--- src/rtl/downsample.sv ---
// Boxcar decimator: averages each block of DOWN_FACTOR accepted samples and holds the result
// under a valid/ready handshake. Define DOWNSAMPLE_ROUND_EN for round-half-up instead of floor.
module downsample #(
    parameter int DOWN_FACTOR = 8,
    parameter int DATA_W      = 16
) (
    input  logic                     clk,
    input  logic                     rst_n,
    input  logic signed [DATA_W-1:0] audio_in,
    input  logic                     valid_in,
    input  logic                     sync_in,
    input  logic                     ready_in,
    output logic signed [DATA_W-1:0] audio_out,
    output logic                     valid_out,
    output logic                     overrun
);

    localparam int SH    = $clog2(DOWN_FACTOR);
    localparam int ACC_W = DATA_W + SH;

    logic signed [ACC_W-1:0]  acc_reg;
    logic        [SH-1:0]     phase_reg;

    logic signed [ACC_W-1:0]  sample_ext;
    logic signed [ACC_W-1:0]  sum_next;
    logic signed [ACC_W-1:0]  biased_next;
    logic signed [ACC_W-1:0]  shifted_next;
    logic signed [DATA_W-1:0] result_next;
    logic                     last_phase;
    logic                     complete;

    assign sample_ext = {{SH{audio_in[DATA_W-1]}}, audio_in};
    assign sum_next   = acc_reg + sample_ext;

`ifdef DOWNSAMPLE_ROUND_EN
    localparam logic signed [ACC_W-1:0] HALF = ACC_W'(DOWN_FACTOR / 2);
    // Adding N/2 before the floor shift cannot overflow: N*max + N/2 < N*2^(DATA_W-1).
    assign biased_next = sum_next + HALF;
`else
    assign biased_next = sum_next;
`endif

    assign shifted_next = biased_next >>> SH;
    assign result_next  = shifted_next[DATA_W-1:0];
    assign last_phase   = (phase_reg == SH'(DOWN_FACTOR - 1));
    // Realign wins over completion, so a sync cycle never emits a result.
    assign complete     = valid_in && !sync_in && last_phase;

    always_ff @(posedge clk) begin
        if (!rst_n) begin
            acc_reg   <= '0;
            phase_reg <= '0;
            audio_out <= '0;
            valid_out <= 1'b0;
            overrun   <= 1'b0;
        end else begin
            overrun <= 1'b0;

            if (sync_in) begin
                acc_reg   <= valid_in ? sample_ext : '0;
                phase_reg <= valid_in ? SH'(1) : '0;
            end else if (valid_in) begin
                if (last_phase) begin
                    acc_reg   <= '0;
                    phase_reg <= '0;
                end else begin
                    acc_reg   <= sum_next;
                    phase_reg <= phase_reg + SH'(1);
                end
            end

            if (complete) begin
                audio_out <= result_next;
                valid_out <= 1'b1;
                overrun   <= valid_out && !ready_in;
            end else if (valid_out && ready_in) begin
                valid_out <= 1'b0;
            end
        end
    end

endmodule

--- config.mk ---
export PLATFORM = ihp-sg13g2
export DESIGN_NAME = downsample
export DESIGN_NICKNAME = d
export VERILOG_FILES = /design/src/rtl/downsample.sv
export SDC_FILE = /design/constraint.sdc
export NUM_CORES = 1
export LEC_CHECK = 0
export BUFFER_PORTS_ARGS = -buffer_cell sg13g2_buf_2
export CAP_MARGIN = 20
export CELL_PAD_IN_SITES_DETAIL_PLACEMENT = 2
export CELL_PAD_IN_SITES_GLOBAL_PLACEMENT = 2
export CORE_MARGIN = 24
export CORE_UTILIZATION = 34
export CTS_CLUSTER_DIAMETER = 80
export CTS_CLUSTER_SIZE = 6
export DETAILED_ROUTE_END_ITERATION = 10
export MAX_ROUTING_LAYER = Metal4
export PLACE_DENSITY = 0.83
export SYNTH_ARGS = -nofsm -noshare
export SYNTH_HDL_FRONTEND = slang
export SYNTH_SLANG_ARGS = --single-unit
export TNS_END_PERCENT = 50
--- constraint.sdc ---
create_clock -name clk -period 1.8 [get_ports clk]
set_input_delay 0.18 -clock clk [delete_from_list [all_inputs] [get_ports clk]]
set_output_delay 0.18 -clock clk [all_outputs]
set_load 0.005 [all_outputs]
==> key figures, run 1 <==
Critical path
  – Cell family with most CP delay: compound AO/OA/AOI/OAI gates
  – CP Capture Type: register
  – Slowest-stage cell, CP: a221oi_1
  – Worst Path Buf+Inv: 2
  – Critical path cell sequence: a22oi_1, o21ai_1, buf_1, a21oi_1, a221oi_1, buf_2, a21oi_1, o21ai_1, and3_1, o21ai_1, a21oi_1
  – Largest stage delay, worst path: 0.24 ns
  – Reg-to-reg slack, setup: 0.01 ns
  – Crit Path Max Fanout: 5
  – Setup CP Type: reg -> reg
  – Worst Path Required: 1.89 ns
  – Worst Path Arrival: 1.88 ns
  – Crit start category: register

Routing
  – WL per Instance: 29.1 um
  – Routed vias/inst: 6.14
  – Routed via count: 3,663
  – Post-route DRC: 0
  – DRT Wirelength: 17,400 um
  – Iter 0 DRT Violations: 166
  – Pre-Repair DR Iteration Count: 4
  – Antenna viol nets, final: 0

Cells and area
  – Layout cell share with drive strength beyond 1: 0.136
  – Nets: 620
  – # diodes: 0
  – Area delta synth->final: 15.3%
  – Post-Layout Cell Count: 597
  – Number of flip-flops in the largest register: 19

GRT
  – Initial antenna violation count: 0
  – All-layer global routing usage: 0.0971
  – Vias in the first global route: 4,010
  – First-pass GRT wire length: 27,400 um
  – Largest net degree at the start of global routing: 9
  – Gr ovfl total: 0

CTS
  – Clock sinks: 40
  – Worst-Skew Late Latency: 0.23 ns
  – CTS root buf: buf_4
  – Num CTS Buffers: 9
  – CTS tree: done
  – Max Root-Sink Buffers: 2
  – Hold Buf Count CTS: 0
  – # H-tree levels: 3
  – CTS clk-pin slew, worst paths: 0.05 ns

Pwr
  – Maximum VDD drop: 0.00490 V
  – Cell Pwr Density: 303 nW/um^2
  – Leakage dissipation: 671 nW

Synthesis
  – Primary FF master, synth: dfrbpq_1
  – Syn Area/Cell: 12.9 um^2
  – Synthesized cell area: 6190 um^2
  – Synth unique cells: 37
  – Synth area leaders: dfrbpq_1, o21ai_1, a21oi_1
  – #FFs+latches synth: 40
  – Register area share after synthesis: 0.317
  – Synthesis Warnings: 1
  – Leading area contributor after synthesis: dfrbpq_1
  – Mapped Cells: 481
  – Top cell type's share of synthesized area: 0.317

Timing
  – Headroom to the max-slew limit: 0.787
  – Period Utilization, post-route: 0.993
  – Sum of negative setup slack: 0 ns
  – Final Hold Viols: 0
  – Worst Clk Skew: 0.0119 ns
  – RSZ-0062 raised after global routing: yes
  – Fin crit period: 1.79 ns
  – Max-fanout violation count: 0
  – Final WS setup: 0.0124 ns
  – Fin. max-slew vios: 0
  – Setup-failing EPs final: 0
  – Worst slew pin tran: 0.533 ns
  – Max Fclk: 559 MHz

Place
  – Final Wtd Congestion: 0.617
  – Place WS: -0.154 ns
  – Hpwl dp: 13,500 um
  – Buffers on Ports: 38
  – Inst Count DP: 571

Die
  – Total number of tap cells: 0
  – Starting density of the core: 0.347
  – Die width: 183 um
  – Total core area: 17,800 um^2
  – # IOs: 39
  – Site Rows: 35
  – Die area: 33,500 um^2
  – Die Ht: 183 um

Flow run
  – Max-cap viol count: 0

Outcome
  – Outcome: finished clean

Hold path
  – Tightest Hold Check Type: in -> reg
==> metrics by stage <==
stage / power [W] / util / hold slack, ns / area (um^2)
final: 0.00216 / 0.400 / 0.163 / 7140
after global routing: 0.00227 / 0.400 / 0.156 / 7140
after CTS: 0.00215 / 0.393 / 0.146 / 7010
after detailed placement: 0.00172 / 0.381 / 0.288 / 6790
after global placement: 0.00169 / 0.381 / 0.283 / 6790
after floorplan: 0.00160 / - / 0.281 / 6470
==> cell type report <==
| class | instances | area [um^2] |
|---|---|---|
| clock buffers | 9 | 131 |
| repair buffers | 118 | 978 |
| fillers | 1311 | 10700 |
| tie cells | 40 | 290 |
| inverters | 20 | 116 |
| flip-flops and latches | 40 | 1970 |
| multi-input cells | 370 | 3650 |
==> metal layers <==
| metal | routed length (um) | part of all wire | global-route usage | up-vias |
|---|---|---|---|---|
| Metal5 | 0 | 0 | - | - |
| Metal1 | - | - | - | 1904 |
| Metal2 | 9310 | 0.54 | 0.174 | 1709 |
| Metal3 | 7790 | 0.45 | 0.113 | 50 |
| Metal4 | 256 | 0.015 | 0 | 0 |
==> cells in the mapped netlist (2+ instances only) <==
cell / count
a22oi_1: 18
a21oi_1: 44
mux2_1: 2
nand2b_1: 6
o21ai_1: 46
nor4_1: 4
inv_1: 18
or3_1: 3
and4_1: 2
nor2_1: 45
nand4_1: 8
buf_2: 6
xnor2_1: 19
nand3_1: 29
buf_1: 35
a21o_1: 14
a221oi_1: 18
and2_1: 14
or2_1: 7
buf_8: 7
nand2_1: 53
buf_4: 2
nor3_1: 15
and3_1: 2
nor2b_1: 6
nand3b_1: 5
dfrbpq_1: 40
xor2_1: 4
==> worst min-delay path, delay by kind of cell <==
family | cells | cell delay, ns
buffers and inverters | 1 | 0.05
AND/OR/NAND/NOR | 2 | 0.12
==> cell families (layout without fill, tap and decap cells) <==
group | Yosys count | count (layout) | synth area share
muxes | 2 | 2 | 0.00586
AOI/OAI and AO/OA | 140 | 140 | 0.234
buffers and inverters | 70 | 147 | 0.100
xor gates and xnor gates | 23 | 23 | 0.0539
other | 1 | 40 | 0.00117
and+or+nand+nor | 205 | 205 | 0.288
DFF | 40 | 40 | 0.317
==> cells in the final DEF (no fill, tap or decap), types with 8 or more instances in the layout <==
cell type,netlist,routed
nand3_1,29,29
a21oi_1,44,39
buf_2,6,50
nor3_1,15,14
xnor2_1,19,19
dfrbpq_1,40,36
tiehi,1,40
a21o_1,14,14
a22oi_1,18,18
nand4_1,8,8
inv_1,18,18
and2_1,14,14
a221oi_1,18,18
buf_4,2,11
nand2_1,53,52
buf_1,35,65
nor2_1,45,45
o21ai_1,46,46
==> repair_timing <==
action	CTS	global route
pin swaps	11	25
setup buffers	7	11
resized for setup	9	12
endpoints found under the hold margin	0	0
setup endpoints to repair	11	26
==> path summary, 6_finish.rpt <==
path / depth (start not counted) / from / end
hold / removal: 3 / ready_in / overrun$_SDFF_PN0_
setup / recovery: 11 / acc_reg[1]$_SDFFE_PN0P_ / acc_reg[9]$_SDFFE_PN0P_
hold reg to reg: 2 / audio_out[1]$_SDFFE_PN0P_ / audio_out[1]$_SDFFE_PN0P_
setup reg to reg: 11 / acc_reg[1]$_SDFFE_PN0P_ / acc_reg[9]$_SDFFE_PN0P_
==> power breakdown <==
group / internal (W) / switching (W)
Combinational: 0.000174 / 0.000293
Sequential: 0.00125 / 0.0000305
Clock: 0.000184 / 0.000234
Power figures use the tool's default switching activity.
==> inputs of run 2 (changes only) <==
--- a/config.mk
+++ b/config.mk
@@ -10,12 +10,13 @@
 export CELL_PAD_IN_SITES_DETAIL_PLACEMENT = 2
 export CELL_PAD_IN_SITES_GLOBAL_PLACEMENT = 2
 export CORE_MARGIN = 24
-export CORE_UTILIZATION = 34
+export CORE_UTILIZATION = 35
+export CTS_BUF_LIST = sg13g2_buf_2
 export CTS_CLUSTER_DIAMETER = 80
 export CTS_CLUSTER_SIZE = 6
 export DETAILED_ROUTE_END_ITERATION = 10
 export MAX_ROUTING_LAYER = Metal4
-export PLACE_DENSITY = 0.83
+export PLACE_DENSITY = 0.85
 export SYNTH_ARGS = -nofsm -noshare
 export SYNTH_HDL_FRONTEND = slang
 export SYNTH_SLANG_ARGS = --single-unit
==> run 2 against run 1 <==
Net effect:
- the run now ends with negative setup slack unresolved
- combinational power up 5.1%
- global-route usage down 0.14 points
- setup slack worse by 0.068 ns
- worst hold slack worse by 0.049 ns
- flip-flop and latch count unchanged
- largest cell class unchanged
- highest routed layer unchanged
==> key figures, run 2 (synthesis results as in run 1) <==
Critical path
  – R2r startpoint: acc_reg[1]$_SDFFE_PN0P_ (unchanged)
  – Reg-to-Reg End: acc_reg[13]$_SDFFE_PN0P_ (was acc_reg[9]$_SDFFE_PN0P_)
  – Setup CP Type: reg -> reg (unchanged)
  – Critical path cell sequence: a22oi_1, o21ai_1, buf_1, a21o_1, nand4_1, nand3_1, buf_4, buf_4, buf_8, nand2_2, xnor2_1, mux2_1, o21ai_1 (was a22oi_1, o21ai_1, buf_1, a21oi_1, a221oi_1, buf_2, a21oi_1, o21ai_1, and3_1, o21ai_1, a21oi_1)
  – Crit Path Max Fanout: 5 (unchanged)
  – R2R cell count: 13 (was 11)
  – Reg-to-reg slack, setup: -0.06 ns (was 0.01 ns)
  – Worst Path Arrival: 1.99 ns (was 1.88 ns)
  – Largest stage delay, worst path: 0.22 ns (was 0.24 ns)
  – CP Capture Type: register (unchanged)
  – Crit start category: register (unchanged)
  – Worst Path Required: 1.94 ns (was 1.89 ns)
  – Slowest-stage cell, CP: dfrbpq_2 (was a221oi_1)

Place
  – Final Wtd Congestion: 0.614 (was 0.617)
  – Buffers on Ports: 38 (unchanged)
  – Inst Count DP: 574 (was 571)
  – Post-DP Area: 6800 um^2 (was 6790 um^2)
  – Hpwl dp: 13,300 um (was 13,500 um)

Routing
  – Routed vias/inst: 6.26 (was 6.14)
  – Iter 0 DRT Violations: 155 (was 166)
  – Antenna viol nets, final: 0 (unchanged)
  – Pre-Repair DR Iteration Count: 4 (unchanged)
  – Metal3 WL post-DR: 7660 um (was 7790 um)
  – Post-route DRC: 0 (unchanged)
  – WL per Instance: 28.4 um (was 29.1 um)
  – DRT Wirelength: 17,200 um (was 17,400 um)
  – Routed Metal2 length: 9130 um (was 9310 um)
  – Metal4 wire len: 400 um (was 256 um)
  – Routed via count: 3,796 (was 3,663)

Timing
  – Final Hold Viols: 0 (unchanged)
  – Worst slew pin tran: 0.283 ns (was 0.533 ns)
  – Fin crit period: 1.86 ns (was 1.79 ns)
  – Max Fclk: 539 MHz (was 559 MHz)
  – RSZ-0062 raised after global routing: yes (unchanged)
  – Headroom to the max-slew limit: 0.887 (was 0.787)
  – Final WS setup: -0.0554 ns (was 0.0124 ns)
  – Setup-failing EPs final: 10 (was 0)
  – Worst hold slack: 0.113 ns (was 0.163 ns)
  – Max-fanout violation count: 0 (unchanged)
  – Period Utilization, post-route: 1.03 (was 0.993)
  – Worst Clk Skew: 0.0178 ns (was 0.0119 ns)
  – Fin. max-slew vios: 0 (unchanged)

Hold path
  – Hold path endpoint: acc_reg[15]$_SDFFE_PN0P_ (was overrun$_SDFF_PN0_)
  – Tightest Hold Check Type: in -> reg (unchanged)
  – Worst Hold Launch: rst_n (was ready_in)
  – WHS Path Cells: 3 (unchanged)

GRT
  – First-pass GRT wire length: 26,400 um (was 27,400 um)
  – Gr ovfl total: 0 (unchanged)
  – Initial antenna violation count: 0 (unchanged)
  – Vias in the first global route: 4,002 (was 4,010)
  – Largest net degree at the start of global routing: 9 (unchanged)
  – All-layer global routing usage: 0.0958 (was 0.0971)

Cells and area
  – Post-layout util: 0.421 (was 0.400)
  – Layout cell share with drive strength beyond 1: 0.149 (was 0.136)
  – Area delta synth->final: 16.2% (was 15.3%)
  – Filler cell count: 1,244 (was 1,311)
  – Most common cell after layout, fill and taps aside: buf_1 (unchanged)
  – Post-Layout Cell Count: 606 (was 597)
  – Nets: 629 (was 620)
  – Final instance area: 7200 um^2 (was 7140 um^2)
  – # diodes: 0 (unchanged)
  – Number of flip-flops in the largest register: 19 (unchanged)
  – Most frequent cells in the layout: buf_1, buf_2, nand2_1 (was buf_1, nand2_1, buf_2)

Outcome
  – Failing checks: negative setup slack
  – Outcome: finished with violations (was finished clean)

CTS
  – CTS tree: done (unchanged)
  – CTS root buf: buf_2 (was buf_4)
  – Num CTS Buffers: 9 (unchanged)
  – # H-tree levels: 3 (unchanged)
  – Worst-Skew Late Latency: 0.27 ns (was 0.23 ns)
  – Clock sinks: 40 (unchanged)
  – Max Root-Sink Buffers: 2 (unchanged)
  – Hold Buf Count CTS: 0 (unchanged)
  – CTS clk-pin slew, worst paths: 0.07 ns (was 0.05 ns)

Pwr
  – Total power: 0.00208 W (was 0.00216 W)
  – Cell Pwr Density: 289 nW/um^2 (was 303 nW/um^2)
  – Maximum VDD drop: 0.00308 V (was 0.00490 V)
  – Leakage dissipation: 624 nW (was 671 nW)

Die
  – # IOs: 39 (unchanged)
  – Die Ht: 181 um (was 183 um)
  – Site Rows: 34 (was 35)
  – Total number of tap cells: 0 (unchanged)
  – Total core area: 17,100 um^2 (was 17,800 um^2)
  – Die width: 181 um (was 183 um)
  – Die area: 32,800 um^2 (was 33,500 um^2)
  – Starting density of the core: 0.362 (was 0.347)

Flow run
  – Max-cap viol count: 0 (unchanged)
run 2: cell type report:
cell class	count	area, um^2	share of cell area
inverters	20	116	0.0161
tie cells	40	290	0.0403
clock buffers	9	81.6	0.0113
flip-flops and latches	40	1970	0.274
multi-input cells	370	3700	0.514
repair buffers	127	1040	0.144
run 2: stage by stage:
| step | setup slack (ns) | TNS (ns) |
|---|---|---|
| after floorplan | 0.0465 | 0 |
| after global placement | 0.00487 | 0 |
| after detailed placement | -0.0761 | -0.610 |
| after CTS | -0.0151 | -0.0209 |
| after global routing | -0.221 | -3.11 |
| final | -0.0554 | -0.294 |
run 2: worst max-delay path by stage:
stage                       startpoint                    endpoint  slack [ns]  cells past startpoint
2_1_floorplan  acc_reg[1]$_SDFFE_PN0P_    acc_reg[18]$_SDFFE_PN0P_        0.05                     12
3_3_place_gp               audio_in[8]  audio_out[14]$_SDFFE_PN0P_       0.005                     11
3_5_place_dp               audio_in[1]     acc_reg[9]$_SDFFE_PN0P_       -0.08                     11
4_1_cts        acc_reg[0]$_SDFFE_PN0P_    acc_reg[13]$_SDFFE_PN0P_       -0.02                     11
5_1_grt        acc_reg[1]$_SDFFE_PN0P_    acc_reg[18]$_SDFFE_PN0P_       -0.22                     10
6_report       acc_reg[1]$_SDFFE_PN0P_    acc_reg[13]$_SDFFE_PN0P_       -0.06                     13
run 2: metal layers:
| layer | up-vias | global-route usage | part of all wire |
|---|---|---|---|
| Metal5 | - | - | 0 |
| Metal3 | 53 | 0.113 | 0.45 |
| Metal1 | 1915 | - | - |
| Metal2 | 1828 | 0.170 | 0.53 |
| Metal4 | 0 | 0 | 0.023 |
run 2: critical path: cells and delay by family (launching register included):
family	cells	cell delay, ns
flip-flops	1	0.22
buffers and inverters	4	0.38
XOR/XNOR	1	0.17
AND/OR/NAND/NOR	3	0.31
multiplexers	1	0.21
AO/OA/AOI/OAI	4	0.44
run 2: where the power goes:
part | internal (W) | switching [W] | total, W
combinational | 0.000191 | 0.000300 | 0.000491
clock | 0.0000991 | 0.000219 | 0.000319
sequential | 0.00124 | 0.0000323 | 0.00127
run 2: repair_timing:
action | 4_1_cts | 5_1_grt
setup buffers | 4 | 22
pin swaps | 8 | 45
resized for setup | 6 | 26
cloned | 0 | 0
endpoints found under the setup margin | 12 | 26
==> inputs of run 3 (changes only) <==
--- a/config.mk
+++ b/config.mk
@@ -9,7 +9,7 @@
 export CAP_MARGIN = 20
 export CELL_PAD_IN_SITES_DETAIL_PLACEMENT = 2
 export CELL_PAD_IN_SITES_GLOBAL_PLACEMENT = 2
-export CORE_MARGIN = 24
+export CORE_MARGIN = 20
 export CORE_UTILIZATION = 35
 export CTS_BUF_LIST = sg13g2_buf_2
 export CTS_CLUSTER_DIAMETER = 80
@@ -17,6 +17,7 @@
 export DETAILED_ROUTE_END_ITERATION = 10
 export MAX_ROUTING_LAYER = Metal4
 export PLACE_DENSITY = 0.85
+export SKIP_CTS_REPAIR_TIMING = 1
 export SYNTH_ARGS = -nofsm -noshare
 export SYNTH_HDL_FRONTEND = slang
 export SYNTH_SLANG_ARGS = --single-unit
==> run 3 against run 2 <==
Net effect:
- first-iteration DRC count rose by 17%
- total power fell by 1.5%
- critical endpoint is now audio_out[10]$_SDFFE_PN0P_
- die area fell by 8.6%
- utilization down 0.44 points
- setup slack better by 0.015 ns
- final cell count fell by 1.5%
- highest routed layer unchanged
- critical path depth shrank 2
- clock skew down 0.0029 ns
- the flow still finishes with violations (negative setup slack)
- non-clock buffer count shrank 9
==> key figures, run 3 (synthesis results as in run 1) <==
Outcome
  – Outcome: finished with violations (unchanged)
  – Failing checks: negative setup slack (unchanged)

CTS
  – CTS clk-pin slew, worst paths: 0.07 ns (about the same)
  – CTS root buf: buf_2 (unchanged)
  – # H-tree levels: 3 (unchanged)
  – Num CTS Buffers: 9 (unchanged)
  – Worst-Skew Late Latency: 0.27 ns (about the same)
  – Clock sinks: 40 (unchanged)
  – Max Root-Sink Buffers: 2 (unchanged)
  – CTS tree: done (unchanged)

Cells and area
  – Nets: 620 (was 629)
  – Most common cell after layout, fill and taps aside: buf_1 (unchanged)
  – Layout cell share with drive strength beyond 1: 0.142 (was 0.149)
  – Post-layout util: 0.417 (was 0.421)
  – Number of flip-flops in the largest register: 19 (unchanged)
  – Reg area: 1970 um^2 (unchanged)
  – Area delta synth->final: 14.6% (was 16.2%)
  – Area of the multi-input gates: 3660 um^2 (was 3700 um^2)
  – # diodes: 0 (unchanged)
  – Filler cell count: 1,242 (was 1,244)
  – Most frequent cells in the layout: buf_1, buf_2, nand2_1 (unchanged)

Critical path
  – Crit Path Max Fanout: 6 (was 5)
  – Setup CP Type: reg -> reg (unchanged)
  – Critical path cell sequence: or2_1, a221oi_1, o21ai_1, a221oi_1, nand3_1, buf_2, nand2_1, xnor2_1, buf_2, nand4_1, nand3b_1 (was a22oi_1, o21ai_1, buf_1, a21o_1, nand4_1, nand3_1, buf_4, buf_4, buf_8, nand2_2, xnor2_1, mux2_1, o21ai_1)
  – Crit start category: register (unchanged)
  – Worst Path Buf+Inv: 2 (was 4)
  – CP Capture Type: register (unchanged)
  – Cell family with most CP delay: compound AO/OA/AOI/OAI gates (unchanged)
  – Worst Path Required: 1.95 ns (was 1.94 ns)
  – Slowest-stage cell, CP: dfrbpq_2 (unchanged)
  – Worst Path Arrival: 1.99 ns (about the same)
  – Largest stage delay, worst path: 0.22 ns (about the same)

Timing
  – Fin. max-slew vios: 0 (unchanged)
  – Headroom to the max-slew limit: 0.844 (was 0.887)
  – Worst slew pin tran: 0.392 ns (was 0.283 ns)
  – Setup-failing EPs final: 5 (was 10)
  – Worst Clk Skew: 0.0150 ns (was 0.0178 ns)
  – Final Hold Viols: 0 (unchanged)
  – Max-fanout violation count: 0 (unchanged)
  – Period Utilization, post-route: 1.02 (was 1.03)
  – Fin crit period: 1.84 ns (was 1.86 ns)
  – Final WS setup: -0.0405 ns (was -0.0554 ns)
  – Max Fclk: 543 MHz (was 539 MHz)
  – RSZ-0062 raised after global routing: yes (unchanged)

Routing
  – WL per Instance: 29.1 um (was 28.4 um)
  – Post-route DRC: 0 (unchanged)
  – Pre-Repair DR Iteration Count: 5 (was 4)
  – DRT Wirelength: 17,400 um (was 17,200 um)
  – Routed vias/inst: 6.33 (was 6.26)
  – Iter 0 DRT Violations: 181 (was 155)
  – Routed via count: 3,778 (was 3,796)
  – Metal4 wire len: 406 um (was 400 um)
  – Metal3 WL post-DR: 7410 um (was 7660 um)
  – Antenna viol nets, final: 0 (unchanged)
  – Routed Metal2 length: 9570 um (was 9130 um)

Flow run
  – Max-cap viol count: 0 (unchanged)

Pwr
  – Leakage dissipation: 623 nW (was 624 nW)
  – Switching pwr: 0.000537 W (was 0.000551 W)
  – Cell Pwr Density: 289 nW/um^2 (about the same)
  – P_int: 0.00151 W (was 0.00153 W)
  – Switching Share: 0.262 (was 0.265)
  – Total power: 0.00205 W (was 0.00208 W)
  – Clk network pwr share: 0.152 (was 0.153)
  – Comb power frac: 0.227 (was 0.236)
  – Flop pwr share: 0.620 (was 0.611)
  – Maximum VDD drop: 0.00473 V (was 0.00308 V)

GRT
  – Vias in the first global route: 3,938 (was 4,002)
  – Gr ovfl total: 0 (unchanged)
  – Largest net degree at the start of global routing: 9 (unchanged)
  – First-pass GRT wire length: 26,500 um (was 26,400 um)
  – All-layer global routing usage: 0.105 (was 0.0958)
  – Initial antenna violation count: 0 (unchanged)

Die
  – Starting density of the core: 0.364 (was 0.362)
  – Die width: 173 um (was 181 um)
  – Die area: 29,900 um^2 (was 32,800 um^2)
  – Die Ht: 173 um (was 181 um)
  – Site Rows: 34 (unchanged)
  – # IOs: 39 (unchanged)
  – Total number of tap cells: 0 (unchanged)
  – Total core area: 17,000 um^2 (was 17,100 um^2)

Place
  – Hpwl dp: 13,700 um (was 13,300 um)
  – Buffers on Ports: 38 (unchanged)
  – Final Wtd Congestion: 0.629 (was 0.614)

Hold path
  – Tightest Hold Check Type: in -> reg (unchanged)
## run 3: cell types whose count changed in the layout (fill, tap and decap cells not counted), moves of 3 or more
cell / previous run / this run
buf_1: 76 / 63
buf_2: 57 / 62
a21oi_1: 36 / 39
a21oi_2: 8 / 5
nor3_1: 12 / 15
nor3_2: 3 / 0
## run 3: final cells by class
class | count | share of cell area
clock buffer | 9 | 0.0115
inverter | 20 | 0.0164
multi-input combinational | 370 | 0.516
sequential | 40 | 0.277
tie | 40 | 0.0409
timing repair buffer | 118 | 0.138
## run 3: metrics by stage
step	setup TNS (ns)	std cells	cell area (um^2)	hold slack (ns)	worst slack, ns
after CTS	-0.723	578	6870	0.108	-0.119
after floorplan	0	520	6470	0.281	0.0465
after global routing	-1.78	597	7090	0.0978	-0.162
after global placement	0	569	6790	0.282	0.000841
after detailed placement	-0.545	569	6790	0.292	-0.0944
final	-0.0951	597	7090	0.123	-0.0405
## run 3: tightest hold or removal path: stages
cell and delay (ns):
buf_2 0.05, nor2b_1 0.04, and3_1 0.08
## run 3: routing by layer
layer | vias to the layer above | GRT usage | part of all wire
Metal1 | 1905 | - | -
Metal2 | 1801 | 0.195 | 0.55
Metal3 | 72 | 0.116 | 0.43
Metal4 | 0 | 0.000299 | 0.023
Metal5 | - | - | 0
## run 3: path summary, 6_finish.rpt
| kind | from | end | slack [ns] | cells past startpoint |
|---|---|---|---|---|
| max | acc_reg[1]$_SDFFE_PN0P_ | audio_out[10]$_SDFFE_PN0P_ | -0.04 | 11 |
| min | ready_in | overrun$_SDFF_PN0_ | 0.12 | 3 |
| max reg2reg | acc_reg[1]$_SDFFE_PN0P_ | audio_out[10]$_SDFFE_PN0P_ | -0.04 | 11 |
| min reg2reg | audio_out[2]$_SDFFE_PN0P_ | audio_out[2]$_SDFFE_PN0P_ | 0.31 | 2 |
## run 3: power groups by stage
stage / Combinational [W] / Sequential (W) / Clock, W
global route: 0.000513 / 0.00127 / 0.000363
CTS: 0.000426 / 0.00127 / 0.000330
detailed placement: 0.000423 / 0.00129 / 0
floorplan: 0.000326 / 0.00127 / 0
global placement: 0.000400 / 0.00129 / 0
finish: 0.000466 / 0.00127 / 0.000312
